$ cat config.mk
export PLATFORM = ihp-sg13g2
export DESIGN_NAME = vend_dispenser
export DESIGN_NICKNAME = d
export VERILOG_FILES = /design/src/rtl/vend_pkg.sv /design/src/rtl/vend_wdog.sv /design/src/rtl/vend_dispenser.sv
export SDC_FILE = /design/constraint.sdc
export NUM_CORES = 1
export LEC_CHECK = 0
export BUFFER_PORTS_ARGS = -buffer_cell sg13g2_buf_2
export CORE_UTILIZATION = 35
export CTS_CLUSTER_SIZE = 7
export DETAILED_ROUTE_END_ITERATION = 8
export GPL_ROUTABILITY_DRIVEN = 0
export PLACE_DENSITY = 0.63
export REMOVE_ABC_BUFFERS = 1
export SYNTH_ARGS = -nofsm -noshare
export SYNTH_HDL_FRONTEND = slang
export SYNTH_HIERARCHICAL = 1
export SYNTH_SLANG_ARGS = --single-unit
$ cat constraint.sdc
create_clock -name clk -period 0.8 [get_ports clk]
set_clock_uncertainty 0.05 [all_clocks]
set_input_delay 0.04 -clock clk [delete_from_list [all_inputs] [get_ports clk]]
set_output_delay 0.04 -clock clk [all_outputs]
set_load 0.01 [all_outputs]
$ cat src/rtl/vend_pkg.sv
// Shared FSM state type and change constants for the vending dispenser.
package vend_pkg;

  typedef enum logic [1:0] {IDLE, ITEM, COIN, FAULT} state_e;

  localparam logic [1:0] CHG_0 = 2'd0;
  localparam logic [1:0] CHG_1 = 2'd1;
  localparam logic [1:0] CHG_2 = 2'd2;
  localparam logic [1:0] CHG_3 = 2'd3;

  localparam int unsigned COIN_VALUE = 5;

endpackage

$ cat src/rtl/vend_wdog.sv
// Per-action watchdog: counts cycles of a mechanical action and flags the
// TIMEOUT_CYC-th one; only exists when VEND_DISPENSER_WDOG_EN is defined.
`ifdef VEND_DISPENSER_WDOG_EN
module vend_wdog #(
  parameter int unsigned TIMEOUT_CYC = 1000
) (
  input  logic clk,
  input  logic rst,
  input  logic active_i,
  input  logic restart_i,
  output logic timeout_o
);
  localparam int unsigned CW = $clog2(TIMEOUT_CYC + 1);

  logic [CW-1:0] cnt_q;
  logic [CW-1:0] cnt_cur;

  // restart_i marks the first cycle of an action, which counts as cycle zero
  assign cnt_cur   = restart_i ? '0 : cnt_q;
  assign timeout_o = active_i && (cnt_cur == CW'(TIMEOUT_CYC - 1));

  always_ff @(posedge clk or negedge rst) begin
    if (!rst) begin
      cnt_q <= '0;
    end else if (active_i) begin
      cnt_q <= cnt_cur + CW'(1);
    end else begin
      cnt_q <= '0;
    end
  end
endmodule
`endif

$ cat src/rtl/vend_dispenser.sv
// Vending dispenser: item motor then change coins, 1-cycle vend-to-motor latency, one-deep request buffer.
// Optional watchdog (macro VEND_DISPENSER_WDOG_EN) parks the FSM in FAULT when an action stalls.
module vend_dispenser
  import vend_pkg::*;
#(
  parameter int unsigned COIN_CAP    = 8,
  parameter int unsigned TIMEOUT_CYC = 1000
) (
  input  logic       clk,
  input  logic       rst,
  input  logic       vend,
  input  logic [1:0] change,
  input  logic       item_done,
  input  logic       coin_done,
  input  logic       refill,
  output logic       item_motor,
  output logic       coin_eject,
  output logic       busy,
  output logic [3:0] coin_cnt,
  output logic       short_change,
  output logic       overrun,
  output logic       fault
);
  localparam logic [3:0] CAP = 4'(COIN_CAP);

  state_e     state_q;
  logic [1:0] coins_left_q;
  logic [1:0] pend_chg_q;
  logic       pend_vld_q;
  logic [3:0] coin_cnt_q;
  logic       item_motor_q;
  logic       coin_eject_q;
  logic       short_q;
  logic       overrun_q;
  logic       entry_q;
  logic       timeout;
  logic       to_fault;
  logic [3:0] coin_cnt_d;
  logic [1:0] coins_left_d;

  // Inventory after a paid coin; a coincident refill wins.
  assign coin_cnt_d   = refill ? CAP : coin_cnt_q - 4'd1;
  assign coins_left_d = coins_left_q - 2'd1;
  assign to_fault     = timeout && !(state_q == ITEM ? item_done : (coin_eject_q && coin_done));

`ifdef VEND_DISPENSER_WDOG_EN
  logic wdog_active;
  assign wdog_active = (state_q == ITEM) || (state_q == COIN);

  vend_wdog #(.TIMEOUT_CYC(TIMEOUT_CYC)) u_wdog (
    .clk       (clk),
    .rst       (rst),
    .active_i  (wdog_active),
    .restart_i (entry_q),
    .timeout_o (timeout)
  );
  assign fault = (state_q == FAULT);
`else
  logic unused_wdog;
  assign unused_wdog = (TIMEOUT_CYC == 0) ^ entry_q;
  assign timeout     = 1'b0;
  assign fault       = 1'b0;
`endif

  always_ff @(posedge clk or negedge rst) begin
    if (!rst) begin
      state_q      <= IDLE;
      coins_left_q <= CHG_0;
      pend_chg_q   <= CHG_0;
      pend_vld_q   <= 1'b0;
      coin_cnt_q   <= CAP;
      item_motor_q <= 1'b0;
      coin_eject_q <= 1'b0;
      short_q      <= 1'b0;
      overrun_q    <= 1'b0;
      entry_q      <= 1'b0;
    end else begin
      entry_q <= 1'b0;
      if (state_q == IDLE) begin
        if (pend_vld_q || vend) begin
          state_q      <= ITEM;
          item_motor_q <= 1'b1;
          entry_q      <= 1'b1;
          coins_left_q <= pend_vld_q ? pend_chg_q : change;
        end
        // The buffered request launches now, so a fresh vend takes its slot.
        pend_vld_q <= pend_vld_q && vend;
        if (pend_vld_q && vend) pend_chg_q <= change;
      end else if (vend) begin
        if (pend_vld_q || state_q == FAULT) begin
          overrun_q <= 1'b1;
        end else begin
          pend_vld_q <= 1'b1;
          pend_chg_q <= change;
        end
      end

      case (state_q)
        ITEM: begin
          if (item_done) begin
            item_motor_q <= 1'b0;
            if (coins_left_q != CHG_0 && coin_cnt_q != 4'd0) begin
              state_q      <= COIN;
              coin_eject_q <= 1'b1;
              entry_q      <= 1'b1;
            end else begin
              state_q      <= IDLE;
              coins_left_q <= CHG_0;
              if (coins_left_q != CHG_0) short_q <= 1'b1;
            end
          end
        end
        COIN: begin
          // coin_done only counts while the ejector is driven, so a level
          // held over from the previous coin is ignored in the gap cycle.
          if (coin_eject_q && coin_done) begin
            coin_cnt_q   <= coin_cnt_d;
            coins_left_q <= coins_left_d;
            coin_eject_q <= 1'b0;
            if (coins_left_d != CHG_0 && coin_cnt_d != 4'd0) begin
              entry_q <= 1'b1;
            end else begin
              state_q      <= IDLE;
              coins_left_q <= CHG_0;
              if (coins_left_d != CHG_0) short_q <= 1'b1;
            end
          end else if (!coin_eject_q) begin
            coin_eject_q <= 1'b1;
          end
        end
        default: ;
      endcase

      if (to_fault) begin
        state_q      <= FAULT;
        item_motor_q <= 1'b0;
        coin_eject_q <= 1'b0;
        pend_vld_q   <= 1'b0;
        coins_left_q <= CHG_0;
      end
      if (refill) coin_cnt_q <= CAP;
    end
  end

  assign item_motor   = item_motor_q;
  assign coin_eject   = coin_eject_q;
  assign busy         = (state_q != IDLE) || pend_vld_q;
  assign coin_cnt     = coin_cnt_q;
  assign short_change = short_q;
  assign overrun      = overrun_q;

endmodule

$ cat ihp-sg13g2_excerpts/config.mk
# From ihp-sg13g2/config.mk (excerpt)
# A value set with ?= is a default, which the design's own settings replace.
export DONT_USE_CELLS += \
sg13g2_lgcp_1 \
sg13g2_sighold \
sg13g2_slgcp_1 \
sg13g2_dfrbp_2
export IO_PLACER_V ?= Metal2
export IO_PLACER_H ?= Metal3
export MIN_ROUTING_LAYER    ?= Metal2
export MAX_ROUTING_LAYER    ?= Metal5
$ cat ihp-sg13g2_excerpts/tech.lef
# From ihp-sg13g2/lef/sg13g2_tech.lef (excerpt)
LAYER Metal1
  TYPE ROUTING ;
  DIRECTION HORIZONTAL ;
  PITCH 0.42 ;
  WIDTH 0.16 ;
END Metal1
LAYER Metal2
  TYPE ROUTING ;
  DIRECTION VERTICAL ;
  PITCH 0.48 ;
  WIDTH 0.20 ;
END Metal2
LAYER Metal3
  TYPE ROUTING ;
  DIRECTION HORIZONTAL ;
  PITCH 0.42 ;
  WIDTH 0.20 ;
END Metal3
LAYER Metal4
  TYPE ROUTING ;
  DIRECTION VERTICAL ;
  PITCH 0.48 ;
  WIDTH 0.20 ;
END Metal4
LAYER Metal5
  TYPE ROUTING ;
  DIRECTION HORIZONTAL ;
  PITCH 0.42 ;
  WIDTH 0.20 ;
END Metal5
# From ihp-sg13g2/lef/sg13g2_stdcell.lef (excerpt)
SITE CoreSite
  CLASS CORE ;
  SIZE 0.48 BY 3.78 ;
END CoreSite
$ cat ihp-sg13g2_excerpts/setRC.tcl
# From ihp-sg13g2/setRC.tcl (excerpt)
# Resistance in kohm and capacitance in pF, per um of wire. Final timing uses extracted values instead.
set_layer_rc -layer Metal2 -resistance 2.53519E-03 -capacitance 1.69121E-04
set_layer_rc -layer Metal3 -resistance 1.54329E-03 -capacitance 1.82832E-04
set_layer_rc -layer Metal4 -resistance 6.31424E-04 -capacitance 1.66454E-04
set_layer_rc -layer Metal5 -resistance 6.84051E-04 -capacitance 8.57431E-05
set_wire_rc -signal -resistance 2.07259E-03 -capacitance 1.73072E-04
set_wire_rc -clock -resistance 2.48603E-03 -capacitance 1.44812E-04
$ cat ihp-sg13g2_excerpts/cells.lib
/* Excerpt of the cell library that the flow read, with its values unchanged. It holds, for a
   selection of cell families, the type with the most total area after synthesis of the first run.
   Some cells of the worst setup path after synthesis of the first run are included. Some of that
   path's arcs have their delay table, with only the index points near the path's slews and loads.
   Where several tables fit an arc's edges, the slowest sets its delay; tables that set no delay on
   this path are left out. The other tables are samples, cut to their first index points. Other
   cells, attributes and tables are omitted. */
/* ihp-sg13g2/lib/sg13g2_stdcell_typ_1p20V_25C.lib */
library (sg13g2_stdcell_typ_1p20V_25C) {
  delay_model : table_lookup;
  capacitive_load_unit (1,pf);
  leakage_power_unit : "1pW";
  time_unit : "1ns";
  voltage_unit : "1V";
  nom_temperature : 25;
  nom_voltage : 1.2;
  operating_conditions (sg13g2_stdcell_typ_1p20V_25C) {
    process : 1;
    temperature : 25;
    voltage : 1.2;
  }
  power_lut_template (POWER_7x7ds1) {
    variable_1 : input_transition_time;
    variable_2 : total_output_net_capacitance;
  }
  lu_table_template (TIMING_DELAY_7x7ds1) {
    variable_1 : input_net_transition;
    variable_2 : total_output_net_capacitance;
  }
  power_lut_template (passive_POWER_7x1ds1) {
    variable_1 : input_transition_time;
  }
  cell (sg13g2_a221oi_1) {
    area : 14.5152;
    pin (Y) {
      direction : "output";
      function : "!((A1*A2)+(B1*B2)+C1)";
      timing () {
        related_pin : "B1";
        timing_sense : negative_unate;
        timing_type : combinational;
        when : "(A1 * !A2 * B2 * !C1)";
        cell_rise (TIMING_DELAY_7x7ds1) {
          index_1 ("0.174, 0.3294");
          index_2 ("0.001, 0.0234");
          values ( \
            "0.141586, 0.351917", \
            "0.169938, 0.40228" \
          );
        }
      }
    }
    pin (A1) {
      direction : "input";
      capacitance : 0.00296655;
    }
    pin (A2) {
      direction : "input";
      capacitance : 0.00300247;
    }
    pin (B1) {
      direction : "input";
      capacitance : 0.00292453;
    }
    pin (B2) {
      direction : "input";
      capacitance : 0.00302059;
    }
    pin (C1) {
      direction : "input";
      capacitance : 0.0028559;
    }
  }
  cell (sg13g2_dfrbpq_1) {
    area : 48.9888;
    cell_leakage_power : 510.516;
    pin (Q) {
      direction : "output";
      function : "IQ";
      timing () {
        related_pin : "CLK";
        timing_sense : non_unate;
        timing_type : rising_edge;
        cell_fall (TIMING_DELAY_7x7ds1) {
          index_1 ("0.0186, 0.0966");
          index_2 ("0.0234, 0.039");
          values ( \
            "0.209118, 0.243731", \
            "0.246853, 0.281603" \
          );
        }
      }
    }
    pin (CLK) {
      direction : "input";
      capacitance : 0.00276968;
      internal_power () {
        rise_power (passive_POWER_7x1ds1) {
          index_1 ("0.0186, 0.0966, 0.174");
          values ( \
            "0.0110468, 0.0106605, 0.0106869" \
          );
        }
      }
    }
    pin (D) {
      direction : "input";
      capacitance : 0.00141962;
    }
    pin (RESET_B) {
      direction : "input";
      capacitance : 0.00508666;
    }
    ff (IQ,IQN) {
      clear : "RESET_B'";
      clocked_on : "CLK";
      next_state : "D";
    }
  }
  cell (sg13g2_mux2_1) {
    area : 18.144;
    cell_leakage_power : 246.339;
    pin (X) {
      direction : "output";
      function : "(!S*A0)+(S*A1)";
      internal_power () {
        related_pin : "S";
        rise_power (POWER_7x7ds1) {
          index_1 ("0.0186, 0.0966");
          index_2 ("0.001, 0.0234");
          values ( \
            "0.00907677, 0.00945737", \
            "0.00898543, 0.00934673" \
          );
        }
      }
    }
    pin (A0) {
      direction : "input";
      capacitance : 0.00278055;
    }
    pin (A1) {
      direction : "input";
      capacitance : 0.00288461;
    }
    pin (S) {
      direction : "input";
      capacitance : 0.00505031;
    }
  }
  cell (sg13g2_nand2_1) {
    area : 7.2576;
    cell_leakage_power : 81.2456;
    pin (Y) {
      direction : "output";
      function : "!(A*B)";
    }
    pin (A) {
      direction : "input";
      capacitance : 0.00288593;
    }
    pin (B) {
      direction : "input";
      capacitance : 0.00297812;
    }
  }
  cell (sg13g2_nand4_1) {
    area : 10.8864;
    pin (Y) {
      direction : "output";
      function : "!(A*B*C*D)";
      timing () {
        related_pin : "D";
        timing_sense : negative_unate;
        timing_type : combinational;
        cell_fall (TIMING_DELAY_7x7ds1) {
          index_1 ("0.0186, 0.0966");
          index_2 ("0.001, 0.0234, 0.039");
          values ( \
            "0.0829563, 0.26089, 0.383439", \
            "0.108794, 0.289985, 0.412895" \
          );
        }
      }
    }
    pin (A) {
      direction : "input";
      capacitance : 0.00287103;
    }
    pin (B) {
      direction : "input";
      capacitance : 0.00301034;
    }
    pin (C) {
      direction : "input";
      capacitance : 0.00302907;
    }
    pin (D) {
      direction : "input";
      capacitance : 0.00299934;
    }
  }
  cell (sg13g2_nor2_2) {
    area : 10.8864;
    pin (Y) {
      direction : "output";
      function : "!(A+B)";
      timing () {
        related_pin : "A";
        timing_sense : negative_unate;
        timing_type : combinational;
        cell_rise (TIMING_DELAY_7x7ds1) {
          index_1 ("0.0186, 0.0966");
          index_2 ("0.001, 0.0234");
          values ( \
            "0.0393946, 0.106203", \
            "0.0627281, 0.136898" \
          );
        }
      }
    }
    pin (A) {
      direction : "input";
      capacitance : 0.00580332;
    }
    pin (B) {
      direction : "input";
      capacitance : 0.00560432;
    }
  }
}
The excerpt's cells in the synthesized netlist of the first run

Instances and area:

| library cell     | count | area of all instances (um2) |
|---|---|---|
| dfrbpq_1         | 15    | 734.8 |
| mux2_1           | 4     | 72.6 |
| nand2_1          | 10    | 72.6 |
| nand4_1          | 5     | 54.4 |
| a221oi_1         | 2     | 29.0 |
| nor2_2           | 2     | 21.8 |
| other types (18) | 55    | 506.2 |
| all cells        | 93    | 1,491.4 |

Worst setup path after synthesis of the first run, arc by arc

Ideal clock, no wire load.

Path kind: reg2reg
Clock arrival at the launching flip-flop: 0.0000 ns

Arcs:

| library cell | arc      | transitions  | input slew (ns) | output load (pF) | arc delay (ns) |
|---|---|---|---|---|---|
| dfrbpq_1     | CLK to Q | rise to fall | 0.0000          | 0.0244           | 0.2024 |
| nor2_2       | A to Y   | fall to rise | 0.0818          | 0.0092           | 0.0850 |
| nand4_1      | D to Y   | rise to fall | 0.0632          | 0.0144           | 0.2055 |
| a221oi_1     | B1 to Y  | fall to rise | 0.1977          | 0.0028           | 0.1636 |
| a21o_1       | A2 to X  | rise to rise | 0.1100          | 0.0014           | 0.1234 |

Arrival: 0.7800 ns
Required time: 0.6330 ns
Slack: -0.1470 ns

==> results.cfg, run 1 <==
[status]
status = finished with violations
violations = negative setup slack

[drt]
drt-vias-per-instance = 5.47
wl_metal4_um = 36
wirelength_um = 3270
dr_wl_metal3_um = 1230
ant_nets = 0
drtPass1Iterations = 4
drt_iter0_markers = 89
drc = 0
wl_metal2_um = 2000
wl_per_cell_um = 19.9
via_count = 897

[global_routing]
grt-ovfl-total = 0
grt_max_degree = 9
antenna_found_initial = 0
grt_pass1_wl_um = 4980
grt_pass1_vias = 842
grt_util_all_layers = 0.0470

[clock_network]
cts_buffers = 5
cts_tree = done
htreeDepth = 2
cts_sinks = 15
path_clk_slew_ps = 50
ctsLongestPathBuffers = 2
clk_latency_ps = 190
cts-root-buf = buf_2

[synth]
netlist_top_cells_count = dfrbpq_1, nand2_1, a21oi_1, inv_1, nor2_1
synth_area_leaders = dfrbpq_1, mux2_1, nand2_1
syn_inst = 93
yosys_register_bits = 15
synth_cell_types = 24
yosysTopAreaCell = dfrbpq_1
synth.most_common_cell = dfrbpq_1
syn_area_per_cell_um2 = 16.0
ys_seq_area_frac = 0.493
ys_warn_count = 3
synth_ff_type = dfrbpq_1
synth_area_um2 = 1490
synth_top_cell_area_share = 0.493

[power]
pwr-share-seq = 0.461
p_sw_mw = 1.05
power_frac_clock = 0.092
p_leak_nw = 121
power_mw = 3.39
p_int_mw = 2.34
pwr-share-comb = 0.447
p_sw_frac = 0.310
ir_worst_vdd_mv = 10.1
p_per_area_nw_per_um2 = 1600

[floorplan]
ios = 18
fp.dieH_um = 100
start_util = 0.381
die-area_um2 = 10100
rows = 16
num_tap_cells = 0
die_x_um = 100
placeableCoreArea_um2 = 3920

[sta]
worst_slack_ps = -125
drv_slew = 0
clock.fmax_mhz = 1080
worst_slew_pin_slew_ps = 190
max-slew-margin-rel = 0.924
setup_viol = 14
drv_fanout = 0
finalCritPeriodShare = 1.16
finalSetupTns_ps = -1020
hold_violations = 0
grt_setup_unrepaired = yes
period_minus_slack_ps = 925

[layout]
num_antenna_cells = 0
final_layout_size_suffix_gt1_frac = 0.311
design_area_um2 = 2120
fin_nets = 173
area_growth_syn_to_layout_pct = 42.3

[critical_path]
max_stage_delay_ps = 220
end_kind = flip-flop
rr_startpoint = state_q[0]$_DFF_PN0_
worst-setup-path-type = reg2reg
crit_path_start_kind = flip-flop
crit_fanout = 7
cp.required_ps = 810
crit_chain = buf_2 -> nor2b_2 -> nand4_1 -> xnor2_1 -> nor2_1
startpoint = state_q[0]$_DFF_PN0_
worst-endpoint-arrival_ps = 940
slowest_stage = dfrbpq_2

[placement]
post-place-ws_ps = -129
dp_hpwl_um = 2360
port-buffer-count = 16
placed_area_um2 = 1900

[job]
maxCapViolCount = 0

[min_path]
min_from = vend
hold_class = in2reg
==> flip-flops by register name, indices dropped and copies added, names as in the netlist <==
signal and count:
coin_cnt 4, coin_eject 1, coins_left_q 2, item_motor 1, overrun 1, pend_chg_q 2, pend_vld_q 1, short_change 1
state_q 2
==> power by group through the flow <==
stage                     combinational [mW]  clock [mW]  sequential (mW)
after CTS                               1.39       0.317             1.56
after global routing                    1.68       0.352             1.59
after floorplan                        0.611           0             1.61
after detailed placement                1.26           0             1.56
after global placement                  1.24           0             1.55
final                                   1.51       0.310             1.56
==> cells in the final DEF (no fill, tap or decap) <==
cell	Yosys	layout
nor2b_1	3	1
nor3_2	0	1
nand3_1	6	6
a21oi_1	7	5
nand2_2	0	2
dfrbpq_1	15	11
nor2_2	2	3
inv_1	7	8
a21o_1	2	2
mux2_1	4	4
a221oi_1	2	2
nand2_1	10	8
buf_2	0	34
nor2b_2	1	3
a21oi_2	0	2
buf_8	1	1
dlygate4sd3_1	0	1
nand4_1	5	5
nor2_1	7	6
buf_1	1	37
xnor2_1	3	3
nand2b_1	4	4
dfrbpq_2	0	4
and2_1	2	2
nor4_2	0	1
o21ai_1	6	6
tielo	1	1
or2_1	1	1
==> worst max-delay path: cells and delay by family (launching register included) <==
family | cells | cell delay, ps
simple gates | 3 | 310
flops | 1 | 220
buf+inv | 1 | 90
xor+xnor | 1 | 140
==> metal layers <==
metal / share of wire / track usage
Metal3: 0.38 / 0.0644
Metal4: 0.011 / 0
Metal2: 0.61 / 0.132
Metal5: 0 / 0
==> cell type report <==
cell class | count | area [um2]
flip-flops and latches | 15 | 742
fillers | 234 | 1800
inverters | 7 | 38.1
clock buffers | 5 | 45.4
clock inverters | 1 | 5.44
tie cells | 1 | 7.26
multi-input cells | 67 | 713
repair buffers | 68 | 572
==> final timing paths <==
kind                                            to  slack, ps  cells after the start
setup / recovery           coin_cnt[3]$_DFFE_PN1P_       -120                      5
hold / removal              pend_vld_q$_DFFE_PN0P_          9                      3
max in group asynchronous     item_motor$_DFF_PN0_        510                      2
min in group asynchronous     state_q[1]$_DFF_PN0_         60                      1
hold reg to reg                overrun$_DFFE_PN0P_        240                      1
setup reg to reg           coin_cnt[3]$_DFFE_PN1P_       -120                      5
==> through the flow <==
| stage | utilization | std cells | hold slack, ps |
|---|---|---|---|
| 6_report | 0.542 | 164 | 8.76 |
| 5_1_grt | 0.542 | 164 | 7.99 |
| 3_3_place_gp | 0.484 | 145 | 190 |
| 2_1_floorplan | - | 90 | 42.7 |
| 3_5_place_dp | 0.484 | 145 | 202 |
| 4_1_cts | 0.520 | 157 | 8.76 |
==> cell families (layout without fill, tap and decap cells) <==
family | Yosys count | after routing | share of synthesized area
buf+inv | 10 | 81 | 0.0560
other cells | 1 | 1 | 0.00487
simple gates | 43 | 43 | 0.253
mux | 4 | 4 | 0.0487
compound gates | 17 | 17 | 0.116
xor+xnor | 3 | 3 | 0.0292
flops | 15 | 15 | 0.493
==> timing repair <==
| action | CTS | global route |
|---|---|---|
| setup buffers | 6 | 6 |
| hold buffers | 0 | 1 |
| pin swaps | 16 | 13 |
| hold endpoints to repair | 0 | 1 |
| resized for setup | 13 | 9 |
| endpoints found under the setup margin | 14 | 14 |
| cloned | 0 | 0 |
Power figures use the tool's default switching activity.
==> run 2, diff against run 1 <==
- ABC_AREA: not set -> 1
==> run 2 against run 1 <==
Effect of this change:
- the flow still finishes with violations (negative setup slack)
- synthesized cell count up 17%
- critical path type unchanged
- worst setup slack improved by 8.3 ps
- fmax is 0.90% higher
- combinational power about the same
- highest routed layer unchanged
==> results.cfg, run 2 <==
[status]
status = finished with violations
violations = negative setup slack

[layout]
final_layout_size_suffix_gt1_frac = 0.333
final_util = 0.559
fillCellCount = 246
final_cell_mix = buf_1, buf_2, inv_1
num_antenna_cells = 0
largest_reg_flops = 4
design_area_um2 = 2190
layout_commonest_cell = buf_1
area_growth_syn_to_layout_pct = 46.1
fin_nets = 189

[synth]
ys_seq_area_frac = 0.490
synth_cell_types = 18
ys_warn_count = 3
yosysTopAreaCell = dfrbpq_1
yosys_register_bits = 15
synth_ff_type = dfrbpq_1
synth_area_um2 = 1500
synth_top_cell_area_share = 0.490
synth.most_common_cell = nand2_1
syn_inst = 109
synth_area_leaders = dfrbpq_1, nand2_1, o21ai_1
netlist_top_cells_count = nand2_1, inv_1, dfrbpq_1
syn_area_per_cell_um2 = 13.7

[job]
maxCapViolCount = 0

[drt]
drc = 0
ant_nets = 0
wl_per_cell_um = 16.9
drt_iter0_markers = 68
via_count = 885
wirelength_um = 3050
drt-vias-per-instance = 4.92
drtPass1Iterations = 4

[sta]
period_minus_slack_ps = 916
drv_fanout = 0
finalCritPeriodShare = 1.15
max-slew-margin-rel = 0.932
clock.fmax_mhz = 1090
drv_slew = 0
grt_setup_unrepaired = yes
worst_slew_pin_slew_ps = 170
hold_violations = 0
setup_viol = 16
worst_slack_ps = -116

[critical_path]
crit_chain = nor2_2 -> nand3_1 -> nand2_2 -> a21oi_2 -> buf_2 -> nand2_1 -> nand2_1
cp.required_ps = 820
slowest_stage = dfrbpq_2
end_kind = flip-flop
crit_top_cell = nand2_1
rr_startpoint = coin_cnt[0]$_DFFE_PN0P_
max_stage_delay_ps = 200
crit_fanout = 4
worst-endpoint-arrival_ps = 940
crit_path_start_kind = flip-flop
rr_endpoint = coins_left_q[1]$_DFF_PN0_
worst-setup-path-type = reg2reg
r2r_slack_ps = -120
r2r_cells = 7

[clock_network]
cts_buffers = 5
ctsLongestPathBuffers = 2
path_clk_slew_ps = 60
cts_sinks = 15
cts-root-buf = buf_2
htreeDepth = 2
cts_tree = done
clk_latency_ps = 180

[floorplan]
die_x_um = 100
fp.dieH_um = 100
die-area_um2 = 10100
num_tap_cells = 0
placeableCoreArea_um2 = 3920
ios = 18
start_util = 0.382
rows = 16

[global_routing]
grt_pass1_wl_um = 5150
grt_util_all_layers = 0.0478
grt-ovfl-total = 0
grt_max_degree = 9
antenna_found_initial = 0
grt_pass1_vias = 933

[power]
p_sw_mw = 1.07
p_int_mw = 2.23
pwr-share-seq = 0.454
p_per_area_nw_per_um2 = 1510
p_sw_frac = 0.325
p_leak_nw = 116
power_frac_clock = 0.093
ir_worst_vdd_mv = 24.1
pwr-share-comb = 0.454

[placement]
placed_area_um2 = 1870
dp_hpwl_um = 2170
port-buffer-count = 16

[min_path]
min_to = coin_cnt[2]$_DFFE_PN0P_
min_from = refill
hold_path_depth = 4
hold_class = in2reg
run 2: changes by cell type in the layout (fill, tap and decap cells not counted), moves of 4 or more:
cell / change
nand2_1: +9
buf_2: -6
nand2b_1: -4
nand2_2: +8
nand4_1: -4
o21ai_1: +8
inv_1: +11
nor2_1: -5
run 2: worst max path at each step:
stage / cells past startpoint / slack [ps] / end / start
4_1_cts: 7 / -100 / short_change$_DFFE_PN0P_ / coin_cnt[1]$_DFFE_PN0P_
2_1_floorplan: 6 / -50 / coin_cnt[0]$_DFFE_PN0P_ / state_q[0]$_DFF_PN0_
3_3_place_gp: 6 / -130 / coin_cnt[0]$_DFFE_PN0P_ / state_q[0]$_DFF_PN0_
6_report: 7 / -120 / coins_left_q[1]$_DFF_PN0_ / coin_cnt[0]$_DFFE_PN0P_
3_5_place_dp: 6 / -160 / coin_cnt[0]$_DFFE_PN0P_ / state_q[0]$_DFF_PN0_
5_1_grt: 7 / -190 / coins_left_q[1]$_DFF_PN0_ / coin_cnt[0]$_DFFE_PN0P_
run 2: power by group through the flow:
stage / Clock (mW) / Sequential (mW) / Combinational (mW)
6_report: 0.307 / 1.50 / 1.50
4_1_cts: 0.318 / 1.50 / 1.37
2_1_floorplan: 0 / 1.53 / 0.620
5_1_grt: 0.347 / 1.52 / 1.69
3_3_place_gp: 0 / 1.51 / 1.11
3_5_place_dp: 0 / 1.51 / 1.13
run 2: worst max-delay path, delay by kind of cell, from the launching register on:
kind	cells	cell delay [ps]
AOI/OAI and AO/OA	1	70
buffers and inverters	1	100
DFF	1	200
and+or+nand+nor	5	380
run 2: area by class of cell:
class	instances	area, um2	share of cell area
Clock buffer	5	45.4	0.0207
Clock inverter	1	5.44	0.00249
Inverter	22	134	0.0613
Multi-Input combinational cell	70	695	0.317
Sequential cell	15	740	0.338
Tie cell	1	7.26	0.00331
Timing Repair Buffer	66	562	0.257
run 2: metrics by stage:
stage / worst slack, ps / hold slack (ps) / instances / setup TNS (ps) / total power [mW]
finish: -116 / 22.4 / 180 / -1220 / 3.31
global route: -193 / 23.9 / 180 / -2290 / 3.56
CTS: -100 / 5.46 / 176 / -1210 / 3.19
detailed placement: -156 / 194 / 154 / -1360 / 2.64
global placement: -130 / 191 / 154 / -1190 / 2.62
floorplan: -50.1 / 87.0 / 108 / -282 / 2.15
run 2: layer usage:
layer   wire length (um)  GRT usage  share of wire
Metal5                 0          0              0
Metal4                92          0          0.030
Metal3              1330     0.0769           0.44
Metal2              1630      0.119           0.53
run 2: what timing repair did:
action,in CTS,in global routing
setup endpoints to repair,16,16
resized for setup,16,12
gates cloned,0,0
hold buffers,2,0
setup buffers,14,4
endpoints found under the hold margin,2,0
pin swaps,11,11
run 2: cell families after synthesis:
group	count (synthesis)	share of synthesized area
other	1	0.00484
flip-flops	15	0.490
multiplexers	1	0.0121
AO/OA/AOI/OAI	23	0.149
XOR/XNOR	2	0.0194
AND/OR/NAND/NOR	44	0.236
buffers and inverters	23	0.0884
